<file path="config.mk">
export PLATFORM = ihp-sg13g2
export DESIGN_NAME = alu_req_driver_flat
export DESIGN_NICKNAME = d
export VERILOG_FILES = /design/src/rtl/alu_pkg.sv /design/src/rtl/alu_req_driver_if.sv /design/src/rtl/alu_settle_timer.sv /design/src/rtl/alu_req_driver.sv /design/src/flat_wrapper.sv
export SDC_FILE = /design/constraint.sdc
export NUM_CORES = 1
export LEC_CHECK = 0
export BUFFER_PORTS_ARGS = -buffer_cell sg13g2_buf_2
export CAP_MARGIN = 30
export CORE_ASPECT_RATIO = 1.2
export CORE_UTILIZATION = 38
export DETAILED_ROUTE_END_ITERATION = 12
export GPL_ROUTABILITY_DRIVEN = 0
export GPL_TIMING_DRIVEN = 0
export MAX_ROUTING_LAYER = Metal4
export PLACE_DENSITY = 0.65
export SKIP_LAST_GASP = 1
export SYNTH_ARGS = -nofsm -noshare
export SYNTH_HDL_FRONTEND = slang
export SYNTH_SLANG_ARGS = --single-unit
</file>
<file path="constraint.sdc">
create_clock -name clk_i -period 2.4 [get_ports clk_i]
set_clock_uncertainty 0.05 [all_clocks]
set_input_delay 0 -clock clk_i [delete_from_list [all_inputs] [get_ports clk_i]]
set_output_delay 0 -clock clk_i [all_outputs]
set_load 0.01 [all_outputs]
</file>
<file path="src/rtl/alu_pkg.sv">
// Shared definitions for the ALU request driver: select codes, flag bit positions, FSM states.
package alu_pkg;

  typedef enum logic [3:0] {
    SelAnd  = 4'b0000,
    SelOr   = 4'b0001,
    SelNot  = 4'b0010,
    SelNor  = 4'b0011,
    SelXor  = 4'b0100,
    SelNand = 4'b0101,
    SelAdd  = 4'b0110,
    SelSub  = 4'b0111
  } alu_sel_e;

  localparam int unsigned FlagC = 3;
  localparam int unsigned FlagN = 2;
  localparam int unsigned FlagZ = 1;
  localparam int unsigned FlagV = 0;

  typedef enum logic [1:0] {
    StIdle   = 2'd0,
    StSettle = 2'd1,
    StResp   = 2'd2
  } drv_state_e;

  function automatic logic [3:0] pack_flags(input logic c, input logic n, input logic z,
                                            input logic v);
    logic [3:0] f;
    f        = '0;
    f[FlagC] = c;
    f[FlagN] = n;
    f[FlagZ] = z;
    f[FlagV] = v;
    return f;
  endfunction

endpackage

</file>
<file path="src/rtl/alu_req_driver_if.sv">
// Request, ALU-side and response signals of the ALU request driver.
interface alu_req_driver_if;

  logic        req_valid;
  logic        req_ready;
  logic [31:0] req_a;
  logic [31:0] req_b;
  logic [3:0]  req_sel;
  logic        req_cin;

  logic [31:0] alu_a;
  logic [31:0] alu_b;
  logic [3:0]  alu_sel;
  logic        alu_cin;
  logic [31:0] alu_y;
  logic        alu_cout;
  logic        alu_neg;
  logic        alu_zero;
  logic        alu_ovf;

  logic        rsp_valid;
  logic        rsp_ready;
  logic [31:0] rsp_y;
  logic [3:0]  rsp_flags;

  // Driver view.
  modport master (
    input  req_valid, req_a, req_b, req_sel, req_cin,
    output req_ready,
    output alu_a, alu_b, alu_sel, alu_cin,
    input  alu_y, alu_cout, alu_neg, alu_zero, alu_ovf,
    output rsp_valid, rsp_y, rsp_flags,
    input  rsp_ready
  );

  // Command source / ALU / response consumer view.
  modport slave (
    output req_valid, req_a, req_b, req_sel, req_cin,
    input  req_ready,
    input  alu_a, alu_b, alu_sel, alu_cin,
    output alu_y, alu_cout, alu_neg, alu_zero, alu_ovf,
    input  rsp_valid, rsp_y, rsp_flags,
    output rsp_ready
  );

endinterface

</file>
<file path="src/rtl/alu_settle_timer.sv">
// Loadable down-counter; done_o is high while the count is zero.
module alu_settle_timer #(
  parameter int unsigned CntW = 4
) (
  input  logic            clk_i,
  input  logic            rst_i,
  input  logic            load_i,
  input  logic [CntW-1:0] load_val_i,
  output logic            done_o
);

  logic [CntW-1:0] cnt_q, cnt_d;

  always_comb begin
    cnt_d = cnt_q;
    if (load_i) begin
      cnt_d = load_val_i;
    end else if (cnt_q != '0) begin
      cnt_d = cnt_q - CntW'(1);
    end
  end

  always_ff @(posedge clk_i) begin
    if (rst_i) begin
      cnt_q <= '0;
    end else begin
      cnt_q <= cnt_d;
    end
  end

  assign done_o = (cnt_q == '0);

endmodule

</file>
<file path="src/rtl/alu_req_driver.sv">
// Sequential initiator for the combinational ALU: registers operands, waits for settling,
// then presents the captured result and flags as a valid/ready response.
module alu_req_driver
  import alu_pkg::*;
#(
  parameter int unsigned SettleCycles = 2,
  parameter int unsigned CntW         = 16
) (
  input  logic                 clk_i,
  input  logic                 rst_i,
  alu_req_driver_if.master     bus_io,
  input  logic                 clr_sticky_i,
  output logic                 ovf_sticky_o,
  output logic                 busy_o,
  output logic [CntW-1:0]      op_count_o
);

  localparam logic [3:0] SettleLoad = 4'(SettleCycles - 1);

  drv_state_e      state_q;
  logic [31:0]     alu_a_q, alu_b_q, rsp_y_q;
  logic [3:0]      alu_sel_q, rsp_flags_q;
  logic            alu_cin_q, rsp_valid_q, ovf_sticky_q;
  logic [CntW-1:0] op_count_q;

  logic req_ready, accept, capture, rsp_hs, timer_done;

  // In RESP the slot frees on the same edge the response is taken.
  assign req_ready = (state_q == StIdle) || ((state_q == StResp) && bus_io.rsp_ready);
  assign accept    = bus_io.req_valid && req_ready;
  assign capture   = (state_q == StSettle) && timer_done;
  assign rsp_hs    = rsp_valid_q && bus_io.rsp_ready;

  alu_settle_timer #(
    .CntW (4)
  ) u_timer (
    .clk_i      (clk_i),
    .rst_i      (rst_i),
    .load_i     (accept),
    .load_val_i (SettleLoad),
    .done_o     (timer_done)
  );

  always_ff @(posedge clk_i) begin
    if (rst_i) begin
      state_q      <= StIdle;
      alu_a_q      <= '0;
      alu_b_q      <= '0;
      alu_sel_q    <= '0;
      alu_cin_q    <= 1'b0;
      rsp_valid_q  <= 1'b0;
      rsp_y_q      <= '0;
      rsp_flags_q  <= '0;
      ovf_sticky_q <= 1'b0;
      op_count_q   <= '0;
    end else begin
      if (accept) begin
        alu_a_q   <= bus_io.req_a;
        alu_b_q   <= bus_io.req_b;
        alu_sel_q <= bus_io.req_sel;
        alu_cin_q <= bus_io.req_cin;
      end
      if (capture) begin
        rsp_y_q     <= bus_io.alu_y;
        rsp_flags_q <= pack_flags(bus_io.alu_cout, bus_io.alu_neg, bus_io.alu_zero,
                                  bus_io.alu_ovf);
      end

      unique case (state_q)
        StIdle: begin
          if (accept) state_q <= StSettle;
        end
        StSettle: begin
          if (timer_done) begin
            state_q     <= StResp;
            rsp_valid_q <= 1'b1;
          end
        end
        StResp: begin
          if (bus_io.rsp_ready) begin
            rsp_valid_q <= 1'b0;
            state_q     <= bus_io.req_valid ? StSettle : StIdle;
          end
        end
        default: begin
          state_q     <= StIdle;
          rsp_valid_q <= 1'b0;
        end
      endcase

      // A capture with V=1 beats a coincident clear.
      if (capture && bus_io.alu_ovf) begin
        ovf_sticky_q <= 1'b1;
      end else if (clr_sticky_i) begin
        ovf_sticky_q <= 1'b0;
      end

      if (rsp_hs) op_count_q <= op_count_q + CntW'(1);
    end
  end

  assign bus_io.req_ready = req_ready;
  assign bus_io.alu_a     = alu_a_q;
  assign bus_io.alu_b     = alu_b_q;
  assign bus_io.alu_sel   = alu_sel_q;
  assign bus_io.alu_cin   = alu_cin_q;
  assign bus_io.rsp_valid = rsp_valid_q;
  assign bus_io.rsp_y     = rsp_y_q;
  assign bus_io.rsp_flags = rsp_flags_q;
  assign ovf_sticky_o     = ovf_sticky_q;
  assign busy_o           = (state_q != StIdle);
  assign op_count_o       = op_count_q;

endmodule

</file>
<file path="src/flat_wrapper.sv">
// flat-port wrapper written by rule: the top's interface ports become plain ports
module alu_req_driver_flat import alu_pkg::*;
#(
  parameter int unsigned SettleCycles = 2,
  parameter int unsigned CntW         = 16
)
  (clk_i, rst_i, clr_sticky_i, ovf_sticky_o, busy_o, op_count_o, bus_io_req_valid, bus_io_req_a, bus_io_req_b, bus_io_req_sel, bus_io_req_cin, bus_io_req_ready, bus_io_alu_a, bus_io_alu_b, bus_io_alu_sel, bus_io_alu_cin, bus_io_alu_y, bus_io_alu_cout, bus_io_alu_neg, bus_io_alu_zero, bus_io_alu_ovf, bus_io_rsp_valid, bus_io_rsp_y, bus_io_rsp_flags, bus_io_rsp_ready);
  alu_req_driver_if bus_io_i ();
  input  logic clk_i;
  input  logic rst_i;
  input  logic clr_sticky_i;
  output logic ovf_sticky_o;
  output logic busy_o;
  output logic [CntW-1:0] op_count_o;
  input wire logic [$bits(bus_io_i.req_valid)-1:0] bus_io_req_valid;
  input wire logic [$bits(bus_io_i.req_a)-1:0] bus_io_req_a;
  input wire logic [$bits(bus_io_i.req_b)-1:0] bus_io_req_b;
  input wire logic [$bits(bus_io_i.req_sel)-1:0] bus_io_req_sel;
  input wire logic [$bits(bus_io_i.req_cin)-1:0] bus_io_req_cin;
  output wire logic [$bits(bus_io_i.req_ready)-1:0] bus_io_req_ready;
  output wire logic [$bits(bus_io_i.alu_a)-1:0] bus_io_alu_a;
  output wire logic [$bits(bus_io_i.alu_b)-1:0] bus_io_alu_b;
  output wire logic [$bits(bus_io_i.alu_sel)-1:0] bus_io_alu_sel;
  output wire logic [$bits(bus_io_i.alu_cin)-1:0] bus_io_alu_cin;
  input wire logic [$bits(bus_io_i.alu_y)-1:0] bus_io_alu_y;
  input wire logic [$bits(bus_io_i.alu_cout)-1:0] bus_io_alu_cout;
  input wire logic [$bits(bus_io_i.alu_neg)-1:0] bus_io_alu_neg;
  input wire logic [$bits(bus_io_i.alu_zero)-1:0] bus_io_alu_zero;
  input wire logic [$bits(bus_io_i.alu_ovf)-1:0] bus_io_alu_ovf;
  output wire logic [$bits(bus_io_i.rsp_valid)-1:0] bus_io_rsp_valid;
  output wire logic [$bits(bus_io_i.rsp_y)-1:0] bus_io_rsp_y;
  output wire logic [$bits(bus_io_i.rsp_flags)-1:0] bus_io_rsp_flags;
  input wire logic [$bits(bus_io_i.rsp_ready)-1:0] bus_io_rsp_ready;
  assign bus_io_i.req_valid = bus_io_req_valid;
  assign bus_io_i.req_a = bus_io_req_a;
  assign bus_io_i.req_b = bus_io_req_b;
  assign bus_io_i.req_sel = bus_io_req_sel;
  assign bus_io_i.req_cin = bus_io_req_cin;
  assign bus_io_req_ready = bus_io_i.req_ready;
  assign bus_io_alu_a = bus_io_i.alu_a;
  assign bus_io_alu_b = bus_io_i.alu_b;
  assign bus_io_alu_sel = bus_io_i.alu_sel;
  assign bus_io_alu_cin = bus_io_i.alu_cin;
  assign bus_io_i.alu_y = bus_io_alu_y;
  assign bus_io_i.alu_cout = bus_io_alu_cout;
  assign bus_io_i.alu_neg = bus_io_alu_neg;
  assign bus_io_i.alu_zero = bus_io_alu_zero;
  assign bus_io_i.alu_ovf = bus_io_alu_ovf;
  assign bus_io_rsp_valid = bus_io_i.rsp_valid;
  assign bus_io_rsp_y = bus_io_i.rsp_y;
  assign bus_io_rsp_flags = bus_io_i.rsp_flags;
  assign bus_io_i.rsp_ready = bus_io_rsp_ready;
  alu_req_driver #(.SettleCycles(SettleCycles), .CntW(CntW)) u_core (.clk_i(clk_i), .rst_i(rst_i), .bus_io(bus_io_i), .clr_sticky_i(clr_sticky_i), .ovf_sticky_o(ovf_sticky_o), .busy_o(busy_o), .op_count_o(op_count_o));
endmodule
</file>
==> report_table.html, run 1 <==
<table>
<tr><th>Metric</th><th>Value</th></tr>
<tr><th colspan="2">Outcome</th></tr>
<tr><td>Outcome</td><td>finished, violations left</td></tr>
<tr><td>Violated checks</td><td>max-fanout violations</td></tr>
<tr><th colspan="2">Critical path</th></tr>
<tr><td>Worst EP required</td><td>2.58 ns</td></tr>
<tr><td>Data arrival time of the critical path</td><td>1.83 ns</td></tr>
<tr><td>R2r endpoint</td><td>u_core.bus_io.rsp_y[5]</td></tr>
<tr><td>Slack of the worst reg-to-reg path</td><td>0.75 ns</td></tr>
<tr><td>Path type of the worst setup path</td><td>reg -&gt; reg</td></tr>
<tr><td>Maximum net fanout on the critical path</td><td>8</td></tr>
<tr><td>Start point of the critical path</td><td>u_core.u_timer.cnt_q[0]</td></tr>
<tr><td>Worst setup EP type</td><td>register</td></tr>
<tr><td>Worst Setup Start Kind</td><td>register</td></tr>
<tr><td>Reg-to-Reg Start</td><td>u_core.u_timer.cnt_q[0]</td></tr>
<tr><td>Number of cells on the worst reg-to-reg path</td><td>9</td></tr>
<tr><th colspan="2">Place</th></tr>
<tr><td>Count of buffers from port buffering</td><td>232</td></tr>
<tr><td>Placed wire-length estimate</td><td>20400 um</td></tr>
<tr><th colspan="2">CTS</th></tr>
<tr><td>CTS sink cnt</td><td>129</td></tr>
<tr><td>Number of H-tree levels</td><td>5</td></tr>
<tr><td>Clock Tree Buf Depth</td><td>3</td></tr>
<tr><td>Resized cells post-CTS</td><td>0</td></tr>
<tr><td>Clock tree from TritonCTS</td><td>done</td></tr>
<tr><td>Clk pin slew, worst setup/hold paths</td><td>0.02 ns</td></tr>
<tr><td>Clock latency on the worst-skew pair</td><td>0.36 ns</td></tr>
<tr><td>Total clock buffers created by CTS</td><td>49</td></tr>
<tr><td>Clock root buffer</td><td>buf_8</td></tr>
<tr><th colspan="2">Detailed routing</th></tr>
<tr><td>Drt first pass iters</td><td>4</td></tr>
<tr><td>Routed Antenna Nets</td><td>0</td></tr>
<tr><td>Average routed wire per standard cell</td><td>25.2 um</td></tr>
<tr><td>Vias after detailed routing</td><td>5795</td></tr>
<tr><td>Sum of routed wire segments on Metal2</td><td>16000 um</td></tr>
<tr><td>Wire length on Metal4</td><td>777 um</td></tr>
<tr><td>Starting DRT DRC Count</td><td>235</td></tr>
<tr><td>Metal3 routed WL</td><td>11900 um</td></tr>
<tr><td>Average vias per placed instance</td><td>5.09</td></tr>
<tr><td>Remaining design rule violation count</td><td>0</td></tr>
<tr><td>Wire length reported by the detailed router</td><td>28700 um</td></tr>
<tr><th colspan="2">Final layout</th></tr>
<tr><td>Fraction of layout cells with a size suffix above 1</td><td>26.1%</td></tr>
<tr><td>Area taken by multi-input logic gates</td><td>0.00340 mm^2</td></tr>
<tr><td>Fillers</td><td>1304</td></tr>
<tr><td>Most common library cell in the layout ignoring fill and taps</td><td>buf_2</td></tr>
<tr><td>Area overhead of the layout relative to synthesis</td><td>64.8%</td></tr>
<tr><td>Commonest cells after routing, fill and taps aside</td><td>buf_2, nand2_1, dfrbpq_1, tiehi, a21oi_1</td></tr>
<tr><td>Net count of the finished layout</td><td>1249</td></tr>
<tr><td>Number of inserted diodes</td><td>0</td></tr>
<tr><td>Share of the core filled with cells in the final layout</td><td>63.4%</td></tr>
<tr><td>Combined flip-flop and latch cell area</td><td>0.00632 mm^2</td></tr>
<tr><th colspan="2">Yosys</th></tr>
<tr><td>Fraction of synthesized cell area in xor and xnor cells</td><td>1.57%</td></tr>
<tr><td>Post-synthesis area per instance</td><td>17.5 um^2</td></tr>
<tr><td>Dominant combinational cell family by area after synthesis</td><td>simple AND/OR/NAND/NOR gates</td></tr>
<tr><td>Synthesized-area fraction occupied by ao, oa, aoi and oai cells</td><td>10.7%</td></tr>
<tr><td>Seq/Total Area, Yosys</td><td>62.2%</td></tr>
<tr><td>Number of distinct standard cells referenced by the synthesized netlist</td><td>28</td></tr>
<tr><td>Post-synthesis share of cell area spent on and, or, nand and nor gates</td><td>20.8%</td></tr>
<tr><td>Post-synthesis register bit count</td><td>129</td></tr>
<tr><td>Cells after Synth</td><td>582</td></tr>
<tr><td>Proportion of synthesized area in mux cells</td><td>0.357%</td></tr>
<tr><td>Synth Warn #</td><td>1</td></tr>
<tr><td>Cell Area, Synth</td><td>0.0102 mm^2</td></tr>
<tr><th colspan="2">Floorplan</th></tr>
<tr><td>Overall die area</td><td>0.0395 mm^2</td></tr>
<tr><td>Number of tapcells</td><td>0</td></tr>
<tr><td>Area of the placeable core</td><td>0.0264 mm^2</td></tr>
<tr><td>Die height</td><td>214 um</td></tr>
<tr><td>Width of the die</td><td>184 um</td></tr>
<tr><td>Initial Util</td><td>38.5%</td></tr>
<tr><td>FP Rows</td><td>47</td></tr>
<tr><td>Number of ports placed on the die boundary</td><td>235</td></tr>
<tr><th colspan="2">STA</th></tr>
<tr><td>Worst-margin pin slew</td><td>0.266 ns</td></tr>
<tr><td>Rel. slew slack</td><td>89.4%</td></tr>
<tr><td>Achievable frequency</td><td>606 MHz</td></tr>
<tr><td>Ratio of final minimum period to clock period</td><td>68.8%</td></tr>
<tr><td>Max-fanout violation count</td><td>1</td></tr>
<tr><td>Total setup violations reported at the end of the flow</td><td>0</td></tr>
<tr><td>Count of endpoints failing hold in the final timing report</td><td>0</td></tr>
<tr><td>Final total negative setup slack</td><td>0 ns</td></tr>
<tr><td>Number of slew-limit violations in the final report</td><td>0</td></tr>
<tr><td>RSZ-0062 raised after global routing</td><td>no</td></tr>
<tr><td>Final Critical Period</td><td>1.65 ns</td></tr>
<tr><th colspan="2">Power</th></tr>
<tr><td>Power consumption</td><td>6.43 mW</td></tr>
<tr><td>Leakage power total</td><td>746 nW</td></tr>
<tr><td>Max IR drop VDD</td><td>0.00504 V</td></tr>
<tr><td>P per Cell Area</td><td>384 mW/mm^2</td></tr>
<tr><th colspan="2">Global routing</th></tr>
<tr><td>GRT overflow</td><td>0</td></tr>
<tr><td>Initial antenna violation count</td><td>0</td></tr>
<tr><td>Number of global-route vias before repair</td><td>5908</td></tr>
<tr><td>Global-route wire length before repair</td><td>42900 um</td></tr>
<tr><td>Total routing resource utilization after global routing</td><td>13.5%</td></tr>
<tr><td>Largest net degree at the start of global routing</td><td>17</td></tr>
<tr><th colspan="2">Worst hold path</th></tr>
<tr><td>Min-delay worst type</td><td>in -&gt; reg</td></tr>
<tr><td>Worst hold path stage count</td><td>6</td></tr>
<tr><td>Startpoint of the tightest hold check path</td><td>bus_io_req_valid</td></tr>
<tr><td>Hold Path Sink</td><td>u_core.bus_io.alu_a[6]</td></tr>
<tr><th colspan="2">Flow run</th></tr>
<tr><td>Count of maximum capacitance violations</td><td>0</td></tr>
</table>
-- Yosys cell counts, drive strengths merged --
master	number	area, um^2
tiehi	1	7.26
xor2	7	102
nor2b	5	45.4
and3	1	12.7
nand3	6	54.4
xnor2	4	58.1
nor4	4	54.4
mux2	2	36.3
nand2	218	1580
o21ai	6	54.4
a21oi	114	1030
or2	3	27.2
or3	4	50.8
nor2	15	109
and4	2	30.8
nand4	4	43.5
inv	4	21.8
nand2b	3	27.2
buf	43	417
nor3	5	59.9
and2	2	18.1
dfrbpq	129	6320
-- cell type report --
class / count / area share (%)
inverter: 4 / 0.130
timing repair buffer: 378 / 24.8
clock buffer: 49 / 8.98
clock inverter: 1 / 0.0325
tie: 129 / 5.59
buffer: 43 / 2.49
multi-input combinational: 405 / 20.3
sequential: 129 / 37.7
-- state kept, by name, summed over array words and instances (netlist names) --
name                     count
u_core.bus_io.alu_a         32
u_core.bus_io.alu_b         32
u_core.bus_io.rsp_y         32
u_core.op_count_o           16
u_core.bus_io.alu_sel        4
u_core.bus_io.rsp_flags      4
u_core.u_timer.cnt_q         4
u_core.state_q               2
u_core.bus_io.alu_cin        1
u_core.bus_io.rsp_valid      1
u_core.ovf_sticky_o          1
-- through the flow --
step | worst slack, ns | hold WS [ns] | area (um^2) | instances
3_5_place_dp | 0.752 | 0.123 | 13500 | 979
4_1_cts | 0.733 | 0.0170 | 16800 | 1138
2_1_floorplan | 1.23 | 0.0558 | 11100 | 710
5_1_grt | 0.583 | 0.0497 | 16800 | 1138
6_report | 0.750 | 0.0376 | 16800 | 1138
3_3_place_gp | 1.14 | 0.120 | 13200 | 942
-- kinds of logic (layout without fill, tap and decap cells) --
logic type             count (synthesis)  in the layout
AND/OR/NAND/NOR                      272            272
multiplexers                           2              2
XOR/XNOR                              11             11
flip-flops                           129            129
buffers and inverters                 47            475
other                                  1            129
AO/OA/AOI/OAI                        120            120
-- report_power, final --
group          switching, mW  total, mW  internal, mW
logic                  0.281      0.567         0.285
clock network          0.790       2.76          1.97
registers             0.0397       3.10          3.06
-- worst max-delay path, cell delays in order, from the launching register on --
cell      delay [ns]
dfrbpq_1        0.17
buf_4           0.09
nor4_2          0.23
and2_1          0.14
buf_4           0.09
buf_1           0.23
buf_8           0.15
buf_1           0.17
nand2_1         0.11
a21oi_1         0.09
-- how the worst max path moves through the flow --
| stage | to | slack (ns) | cells after the start |
|---|---|---|---|
| final | u_core.bus_io.rsp_y[5] | 0.75 | 9 |
| after global routing | u_core.bus_io.rsp_y[4] | 0.58 | 9 |
| after CTS | u_core.bus_io.rsp_y[30] | 0.73 | 9 |
| after detailed placement | u_core.bus_io.rsp_y[30] | 0.75 | 9 |
| after global placement | u_core.op_count_o[15] | 1.14 | 5 |
| after floorplan | u_core.op_count_o[15] | 1.23 | 5 |
-- per-layer routing --
layer / track usage [%] / share of wire, % / vias up
Metal1: - / - / 2996
Metal2: 26.1 / 56 / 2655
Metal5: - / 0 / -
Metal4: 0.0456 / 2.7 / 0
Metal3: 14.3 / 42 / 144
-- what timing repair did --
| action | CTS | global route |
|---|---|---|
| hold buffers | 109 | 0 |
| setup buffers | 0 | 0 |
| setup endpoints to repair | 0 | 0 |
| hold endpoints to repair | 116 | 0 |
Note: power is estimated with default switching activity, not from simulation.
==> run 2, diff against run 1 <==
- clock period: 2.4 -> 1.6 ns (I/O delays scaled with it)
==> run 2 against run 1 <==
The flow still finishes with violations (max-fanout violations). Non-clock buffer count grew 1. Sequential cell count did not move. First-iteration DRC count up 2.1%. Setup slack lost 0.63 ns. Utilization is 0.055 points higher. Clock power is 50% higher. Power increased by 50%. Largest power group unchanged. Highest routed layer unchanged.
==> report_table.html, run 2 (synthesized netlist as in run 1, its figures left out) <==
<table>
<tr><th>Metric</th><th>Value</th></tr>
<tr><th colspan="2">Floorplan</th></tr>
<tr><td>Width of the die</td><td>184 um</td></tr>
<tr><td>Number of ports placed on the die boundary</td><td>235</td></tr>
<tr><td>Area of the placeable core</td><td>0.0264 mm^2</td></tr>
<tr><td>Number of tapcells</td><td>0</td></tr>
<tr><td>Initial Util</td><td>38.5%</td></tr>
<tr><td>Overall die area</td><td>0.0395 mm^2</td></tr>
<tr><td>FP Rows</td><td>47</td></tr>
<tr><td>Die height</td><td>214 um</td></tr>
<tr><th colspan="2">STA</th></tr>
<tr><td>Achievable frequency</td><td>677 MHz</td></tr>
<tr><td>Ratio of final minimum period to clock period</td><td>92.3%</td></tr>
<tr><td>Rel. slew slack</td><td>89.6%</td></tr>
<tr><td>Max-fanout violation count</td><td>1</td></tr>
<tr><td>Worst-case hold slack</td><td>0.0360 ns</td></tr>
<tr><td>Final Critical Period</td><td>1.48 ns</td></tr>
<tr><td>Total setup violations reported at the end of the flow</td><td>0</td></tr>
<tr><td>Number of slew-limit violations in the final report</td><td>0</td></tr>
<tr><td>Count of endpoints failing hold in the final timing report</td><td>0</td></tr>
<tr><td>Worst-margin pin slew</td><td>0.261 ns</td></tr>
<tr><td>RSZ-0062 raised after global routing</td><td>no</td></tr>
<tr><th colspan="2">Critical path</th></tr>
<tr><td>Maximum net fanout on the critical path</td><td>8</td></tr>
<tr><td>Worst EP required</td><td>1.78 ns</td></tr>
<tr><td>Number of cells on the worst reg-to-reg path</td><td>9</td></tr>
<tr><td>Path type of the worst setup path</td><td>reg -&gt; reg</td></tr>
<tr><td>R2r endpoint</td><td>u_core.bus_io.rsp_y[27]</td></tr>
<tr><td>Data arrival time of the critical path</td><td>1.65 ns</td></tr>
<tr><td>Reg-to-Reg Start</td><td>u_core.u_timer.cnt_q[0]</td></tr>
<tr><td>Slack of the worst reg-to-reg path</td><td>0.12 ns</td></tr>
<tr><td>Worst setup EP type</td><td>register</td></tr>
<tr><td>Worst Setup Start Kind</td><td>register</td></tr>
<tr><th colspan="2">Flow run</th></tr>
<tr><td>Count of maximum capacitance violations</td><td>0</td></tr>
<tr><th colspan="2">Worst hold path</th></tr>
<tr><td>Worst hold path stage count</td><td>6</td></tr>
<tr><td>Min-delay worst type</td><td>in -&gt; reg</td></tr>
<tr><td>Hold Path Sink</td><td>u_core.bus_io.alu_a[6]</td></tr>
<tr><td>Startpoint of the tightest hold check path</td><td>bus_io_req_valid</td></tr>
<tr><th colspan="2">Final layout</th></tr>
<tr><td>Fillers</td><td>1301</td></tr>
<tr><td>Commonest cells after routing, fill and taps aside</td><td>buf_2, nand2_1, dfrbpq_1, tiehi, a21oi_1</td></tr>
<tr><td>Fraction of layout cells with a size suffix above 1</td><td>26.4%</td></tr>
<tr><td>Area overhead of the layout relative to synthesis</td><td>65.0%</td></tr>
<tr><td>Net count of the finished layout</td><td>1250</td></tr>
<tr><td>Most common library cell in the layout ignoring fill and taps</td><td>buf_2</td></tr>
<tr><td>Number of inserted diodes</td><td>0</td></tr>
<tr><td>Share of the core filled with cells in the final layout</td><td>63.4%</td></tr>
<tr><th colspan="2">CTS</th></tr>
<tr><td>Clock Tree Buf Depth</td><td>3</td></tr>
<tr><td>Clock root buffer</td><td>buf_8</td></tr>
<tr><td>Number of H-tree levels</td><td>5</td></tr>
<tr><td>Total clock buffers created by CTS</td><td>49</td></tr>
<tr><td>Clk pin slew, worst setup/hold paths</td><td>0.02 ns</td></tr>
<tr><td>CTS sink cnt</td><td>129</td></tr>
<tr><td>Clock tree from TritonCTS</td><td>done</td></tr>
<tr><td>Clock latency on the worst-skew pair</td><td>0.36 ns</td></tr>
<tr><th colspan="2">Global routing</th></tr>
<tr><td>GRT overflow</td><td>0</td></tr>
<tr><td>Largest net degree at the start of global routing</td><td>17</td></tr>
<tr><td>Number of global-route vias before repair</td><td>5905</td></tr>
<tr><td>Global-route wire length before repair</td><td>42800 um</td></tr>
<tr><td>Total routing resource utilization after global routing</td><td>13.5%</td></tr>
<tr><td>Initial antenna violation count</td><td>0</td></tr>
<tr><th colspan="2">Power</th></tr>
<tr><td>Reg power frac</td><td>48.2%</td></tr>
<tr><td>Clk network pwr share</td><td>43.0%</td></tr>
<tr><td>Psw</td><td>1.67 mW</td></tr>
<tr><td>Max IR drop VDD</td><td>0.00757 V</td></tr>
<tr><td>P per Cell Area</td><td>575 mW/mm^2</td></tr>
<tr><td>Proportion of power drawn by combinational gates</td><td>8.8%</td></tr>
<tr><td>Leakage power total</td><td>746 nW</td></tr>
<tr><td>Internal power consumption</td><td>7.98 mW</td></tr>
<tr><td>Switching Fraction</td><td>17.3%</td></tr>
<tr><th colspan="2">Detailed routing</th></tr>
<tr><td>Wire length on Metal4</td><td>825 um</td></tr>
<tr><td>Sum of routed wire segments on Metal2</td><td>15900 um</td></tr>
<tr><td>Wire length reported by the detailed router</td><td>28700 um</td></tr>
<tr><td>Starting DRT DRC Count</td><td>240</td></tr>
<tr><td>Routed Antenna Nets</td><td>0</td></tr>
<tr><td>Vias after detailed routing</td><td>5809</td></tr>
<tr><td>Metal3 routed WL</td><td>11900 um</td></tr>
<tr><td>Average routed wire per standard cell</td><td>25.2 um</td></tr>
<tr><td>Average vias per placed instance</td><td>5.10</td></tr>
<tr><td>Remaining design rule violation count</td><td>0</td></tr>
<tr><td>Drt first pass iters</td><td>4</td></tr>
<tr><th colspan="2">Place</th></tr>
<tr><td>Count of buffers from port buffering</td><td>232</td></tr>
<tr><td>Placed wire-length estimate</td><td>20400 um</td></tr>
<tr><th colspan="2">Outcome</th></tr>
<tr><td>Violated checks</td><td>max-fanout violations</td></tr>
<tr><td>Outcome</td><td>finished, violations left</td></tr>
</table>
## run 2: final cells by class
| type | instances | area [um^2] | area share [%] |
|---|---|---|---|
| flip-flops and latches | 129 | 6320 | 37.7 |
| plain buffers | 43 | 417 | 2.49 |
| inverters | 4 | 21.8 | 0.130 |
| repair buffers | 379 | 4170 | 24.8 |
| clock inverters | 1 | 5.44 | 0.0325 |
| clock buffers | 49 | 1500 | 8.97 |
| tie cells | 129 | 936 | 5.58 |
| multi-input cells | 405 | 3400 | 20.3 |
## run 2: critical path, cell delays in order (launching register included)
cell and delay, ns:
dfrbpq_1 0.16, buf_4 0.08, nor4_2 0.21, and2_1 0.14, buf_4 0.09, buf_2 0.16
buf_8 0.11, buf_1 0.16, nand2_1 0.09, a21oi_1 0.08
## run 2: timing repair
action | CTS | global route
pin swaps | 0 | 1
setup endpoints to repair | 17 | 25
gates resized for setup | 1 | 3
endpoints found under the hold margin | 116 | 0
setup buffers | 0 | 1
hold buffers | 109 | 0
## run 2: through the flow
step | worst slack (ns) | total power, mW | cell area (um^2) | std cells | setup TNS (ns)
after floorplan | 0.431 | 4.99 | 11100 | 710 | 0
after global placement | 0.342 | 5.30 | 13200 | 942 | 0
after detailed placement | -0.0477 | 5.35 | 13500 | 979 | -0.291
after CTS | 0.0501 | 9.68 | 16800 | 1138 | 0
after global routing | 0.00825 | 9.96 | 16800 | 1139 | 0
final | 0.124 | 9.65 | 16800 | 1139 | 0
## run 2: worst max path at each step
| stage | start | end | slack (ns) |
|---|---|---|---|
| after floorplan | u_core.op_count_o[0] | u_core.op_count_o[15] | 0.43 |
| after global placement | u_core.op_count_o[0] | u_core.op_count_o[15] | 0.34 |
| after detailed placement | u_core.u_timer.cnt_q[0] | u_core.bus_io.rsp_y[30] | -0.05 |
| after CTS | u_core.u_timer.cnt_q[0] | u_core.bus_io.rsp_y[30] | 0.05 |
| after global routing | u_core.u_timer.cnt_q[0] | u_core.bus_io.rsp_y[22] | 0.008 |
| final | u_core.u_timer.cnt_q[0] | u_core.bus_io.rsp_y[27] | 0.12 |
## run 2: power groups by stage
stage | Clock, mW | Sequential (mW) | Combinational (mW)
after floorplan | 0 | 4.71 | 0.281
after global placement | 0 | 4.67 | 0.626
after detailed placement | 0 | 4.68 | 0.667
after CTS | 4.19 | 4.65 | 0.838
after global routing | 4.36 | 4.66 | 0.937
final | 4.15 | 4.65 | 0.854
## run 2: per-layer routing
layer   up-vias  share of wire [%]  track usage, %
Metal4        0                2.9          0.0456
Metal5        -                  0               -
Metal1     2997                  -               -
Metal2     2671                 56            26.0
Metal3      141                 42            14.3
==> run 3, diff against run 2 <==
- HOLD_SLACK_MARGIN: unset -> 0.08
==> run 3 against run 2 <==
The flow still finishes with violations (max-fanout violations). Final cell count up 0.61%. Sequential cell count unchanged. Clock power about the same. Sequential share of layout area shrank 0.26 points. Critical path depth down 1. Critical path type unchanged. Largest cell class unchanged. Highest routed layer unchanged.
==> report_table.html, run 3 (synthesized netlist as in run 1, its figures left out) <==
<table>
<tr><th>Metric</th><th>Value</th></tr>
<tr><th colspan="2">STA</th></tr>
<tr><td>Count of endpoints failing hold in the final timing report</td><td>0</td></tr>
<tr><td>Achievable frequency</td><td>664 MHz</td></tr>
<tr><td>Total setup violations reported at the end of the flow</td><td>0</td></tr>
<tr><td>Number of slew-limit violations in the final report</td><td>0</td></tr>
<tr><td>Rel. slew slack</td><td>89.6%</td></tr>
<tr><td>RSZ-0062 raised after global routing</td><td>yes</td></tr>
<tr><td>Worst-case hold slack</td><td>0.135 ns</td></tr>
<tr><td>Final Critical Period</td><td>1.51 ns</td></tr>
<tr><td>Ratio of final minimum period to clock period</td><td>94.2%</td></tr>
<tr><td>Worst-margin pin slew</td><td>0.261 ns</td></tr>
<tr><td>Max-fanout violation count</td><td>1</td></tr>
<tr><th colspan="2">Critical path</th></tr>
<tr><td>Top delay family on crit path</td><td>buffers and inverters</td></tr>
<tr><td>Critical Path Slowest Stage Cell</td><td>dlygate4sd3_1</td></tr>
<tr><td>CP peak stage delay</td><td>0.38 ns</td></tr>
<tr><td>Path type of the worst setup path</td><td>reg -&gt; reg</td></tr>
<tr><td>Buffers plus inverters on the worst setup path</td><td>4</td></tr>
<tr><td>Worst EP required</td><td>1.80 ns</td></tr>
<tr><td>Maximum net fanout on the critical path</td><td>8</td></tr>
<tr><td>Worst Setup Start Kind</td><td>register</td></tr>
<tr><td>Chain of cells forming the critical path</td><td>buf_4 &gt; nor4_2 &gt; and2_1 &gt; buf_4 &gt; buf_4 &gt; nand2_1 &gt; a21oi_1 &gt; dlygate4sd3_1</td></tr>
<tr><td>Cell occurring most often along the worst timing path</td><td>buf_4</td></tr>
<tr><td>Data arrival time of the critical path</td><td>1.70 ns</td></tr>
<tr><td>Worst setup EP type</td><td>register</td></tr>
<tr><th colspan="2">Worst hold path</th></tr>
<tr><td>Min-delay worst type</td><td>in -&gt; reg</td></tr>
<tr><th colspan="2">Floorplan</th></tr>
<tr><td>Overall die area</td><td>0.0395 mm^2</td></tr>
<tr><td>Number of tapcells</td><td>0</td></tr>
<tr><td>Area of the placeable core</td><td>0.0264 mm^2</td></tr>
<tr><td>FP Rows</td><td>47</td></tr>
<tr><td>Initial Util</td><td>38.5%</td></tr>
<tr><td>Width of the die</td><td>184 um</td></tr>
<tr><td>Number of ports placed on the die boundary</td><td>235</td></tr>
<tr><td>Die height</td><td>214 um</td></tr>
<tr><th colspan="2">Final layout</th></tr>
<tr><td>Fillers</td><td>1286</td></tr>
<tr><td>Area taken by multi-input logic gates</td><td>0.00340 mm^2</td></tr>
<tr><td>Number of inserted diodes</td><td>0</td></tr>
<tr><td>Area overhead of the layout relative to synthesis</td><td>66.1%</td></tr>
<tr><td>Most common library cell in the layout ignoring fill and taps</td><td>buf_2</td></tr>
<tr><td>Fraction of layout cells with a size suffix above 1</td><td>26.2%</td></tr>
<tr><td>Commonest cells after routing, fill and taps aside</td><td>buf_2, nand2_1, dfrbpq_1, tiehi, dlygate4sd3_1</td></tr>
<tr><td>Final standard cell area without fillers</td><td>0.0169 mm^2</td></tr>
<tr><td>Combined flip-flop and latch cell area</td><td>0.00632 mm^2</td></tr>
<tr><td>Net count of the finished layout</td><td>1257</td></tr>
<tr><td>Number of standard cells in the final layout excluding fillers</td><td>1146</td></tr>
<tr><th colspan="2">Global routing</th></tr>
<tr><td>GRT overflow</td><td>0</td></tr>
<tr><td>Global-route wire length before repair</td><td>43000 um</td></tr>
<tr><td>Total routing resource utilization after global routing</td><td>13.6%</td></tr>
<tr><td>Initial antenna violation count</td><td>0</td></tr>
<tr><td>Largest net degree at the start of global routing</td><td>17</td></tr>
<tr><td>Number of global-route vias before repair</td><td>5935</td></tr>
<tr><th colspan="2">CTS</th></tr>
<tr><td>CTS sink cnt</td><td>129</td></tr>
<tr><td>Clk pin slew, worst setup/hold paths</td><td>0.02 ns</td></tr>
<tr><td>Clock root buffer</td><td>buf_8</td></tr>
<tr><td>Clock Tree Buf Depth</td><td>3</td></tr>
<tr><td>Clock tree from TritonCTS</td><td>done</td></tr>
<tr><td>Number of H-tree levels</td><td>5</td></tr>
<tr><td>Clock latency on the worst-skew pair</td><td>0.36 ns</td></tr>
<tr><td>Total clock buffers created by CTS</td><td>49</td></tr>
<tr><th colspan="2">Detailed routing</th></tr>
<tr><td>Drt first pass iters</td><td>4</td></tr>
<tr><td>Wire length reported by the detailed router</td><td>28800 um</td></tr>
<tr><td>Vias after detailed routing</td><td>5826</td></tr>
<tr><td>Average vias per placed instance</td><td>5.08</td></tr>
<tr><td>Starting DRT DRC Count</td><td>254</td></tr>
<tr><td>Routed Antenna Nets</td><td>0</td></tr>
<tr><td>Average routed wire per standard cell</td><td>25.1 um</td></tr>
<tr><td>Remaining design rule violation count</td><td>0</td></tr>
<tr><th colspan="2">Place</th></tr>
<tr><td>Dpl cell area</td><td>0.0135 mm^2</td></tr>
<tr><td>Placed wire-length estimate</td><td>20400 um</td></tr>
<tr><td>Count of buffers from port buffering</td><td>232</td></tr>
<tr><td>Count of placed standard cells including taps</td><td>979</td></tr>
<tr><th colspan="2">Outcome</th></tr>
<tr><td>Outcome</td><td>finished, violations left</td></tr>
<tr><td>Violated checks</td><td>max-fanout violations</td></tr>
<tr><th colspan="2">Power</th></tr>
<tr><td>Max IR drop VDD</td><td>0.00715 V</td></tr>
<tr><td>Power consumption</td><td>9.66 mW</td></tr>
<tr><td>Leakage power total</td><td>743 nW</td></tr>
<tr><td>P per Cell Area</td><td>572 mW/mm^2</td></tr>
<tr><th colspan="2">Flow run</th></tr>
<tr><td>Count of maximum capacitance violations</td><td>0</td></tr>
</table>
[run 3: timing repair]
| item | in CTS | in global routing |
|---|---|---|
| hold endpoints to repair | 120 | 0 |
| hold buffers | 116 | 0 |
| setup buffers | 0 | 1 |
| resized for setup | 1 | 3 |
| setup endpoints to repair | 17 | 27 |
| pin swaps | 0 | 1 |
| cloned | 0 | 0 |
[run 3: path summary, 6_finish.rpt]
check                               start                       to  slack, ns  depth (start not counted)
hold reg to reg   u_core.bus_io.rsp_y[21]  u_core.bus_io.rsp_y[21]       0.24                          2
setup / recovery  u_core.u_timer.cnt_q[0]  u_core.bus_io.rsp_y[14]       0.09                          8
setup reg to reg  u_core.u_timer.cnt_q[0]  u_core.bus_io.rsp_y[14]       0.09                          8
hold / removal           bus_io_req_b[16]  u_core.bus_io.alu_b[16]       0.13                          4
[run 3: cell type report]
| cell class | instances | area share, % |
|---|---|---|
| Tie cell | 129 | 5.54 |
| Clock inverter | 1 | 0.0322 |
| Timing Repair Buffer | 386 | 25.4 |
| Multi-Input combinational cell | 405 | 20.1 |
| Sequential cell | 129 | 37.4 |
| Clock buffer | 49 | 8.91 |
| Inverter | 4 | 0.129 |
| Buffer | 43 | 2.47 |
[run 3: where the power goes]
group | total [mW] | switching (mW) | internal (mW)
Combinational | 0.866 | 0.424 | 0.442
Clock | 4.14 | 1.19 | 2.96
Sequential | 4.65 | 0.0595 | 4.59
Total | 9.66 | 1.67 | 7.99
[run 3: through the flow]
| step | setup TNS (ns) | setup WS [ns] | utilization (%) |
|---|---|---|---|
| 2_1_floorplan | 0 | 0.431 | - |
| 3_5_place_dp | -0.291 | -0.0477 | 50.9 |
| 3_3_place_gp | 0 | 0.342 | 49.9 |
| 4_1_cts | 0 | 0.0323 | 63.8 |
| 5_1_grt | -0.00759 | -0.00759 | 63.9 |
| 6_report | 0 | 0.0931 | 63.9 |
[run 3: routing by layer]
layer | up-vias | wire, um | share of wire, % | GRT usage [%]
Metal5 | - | 0 | 0 | -
Metal1 | 3010 | - | - | -
Metal2 | 2672 | 15900 | 55 | 26.0
Metal4 | 0 | 917 | 3.2 | 0.114
Metal3 | 144 | 11900 | 41 | 14.3
[run 3: worst register-to-register path: cells and delay by family, from the launching register on]
| kind | cells | stage delay (ns) |
|---|---|---|
| buffers and inverters | 4 | 0.68 |
| AND/OR/NAND/NOR | 3 | 0.42 |
| flip-flops | 1 | 0.16 |
| AO/OA/AOI/OAI | 1 | 0.07 |
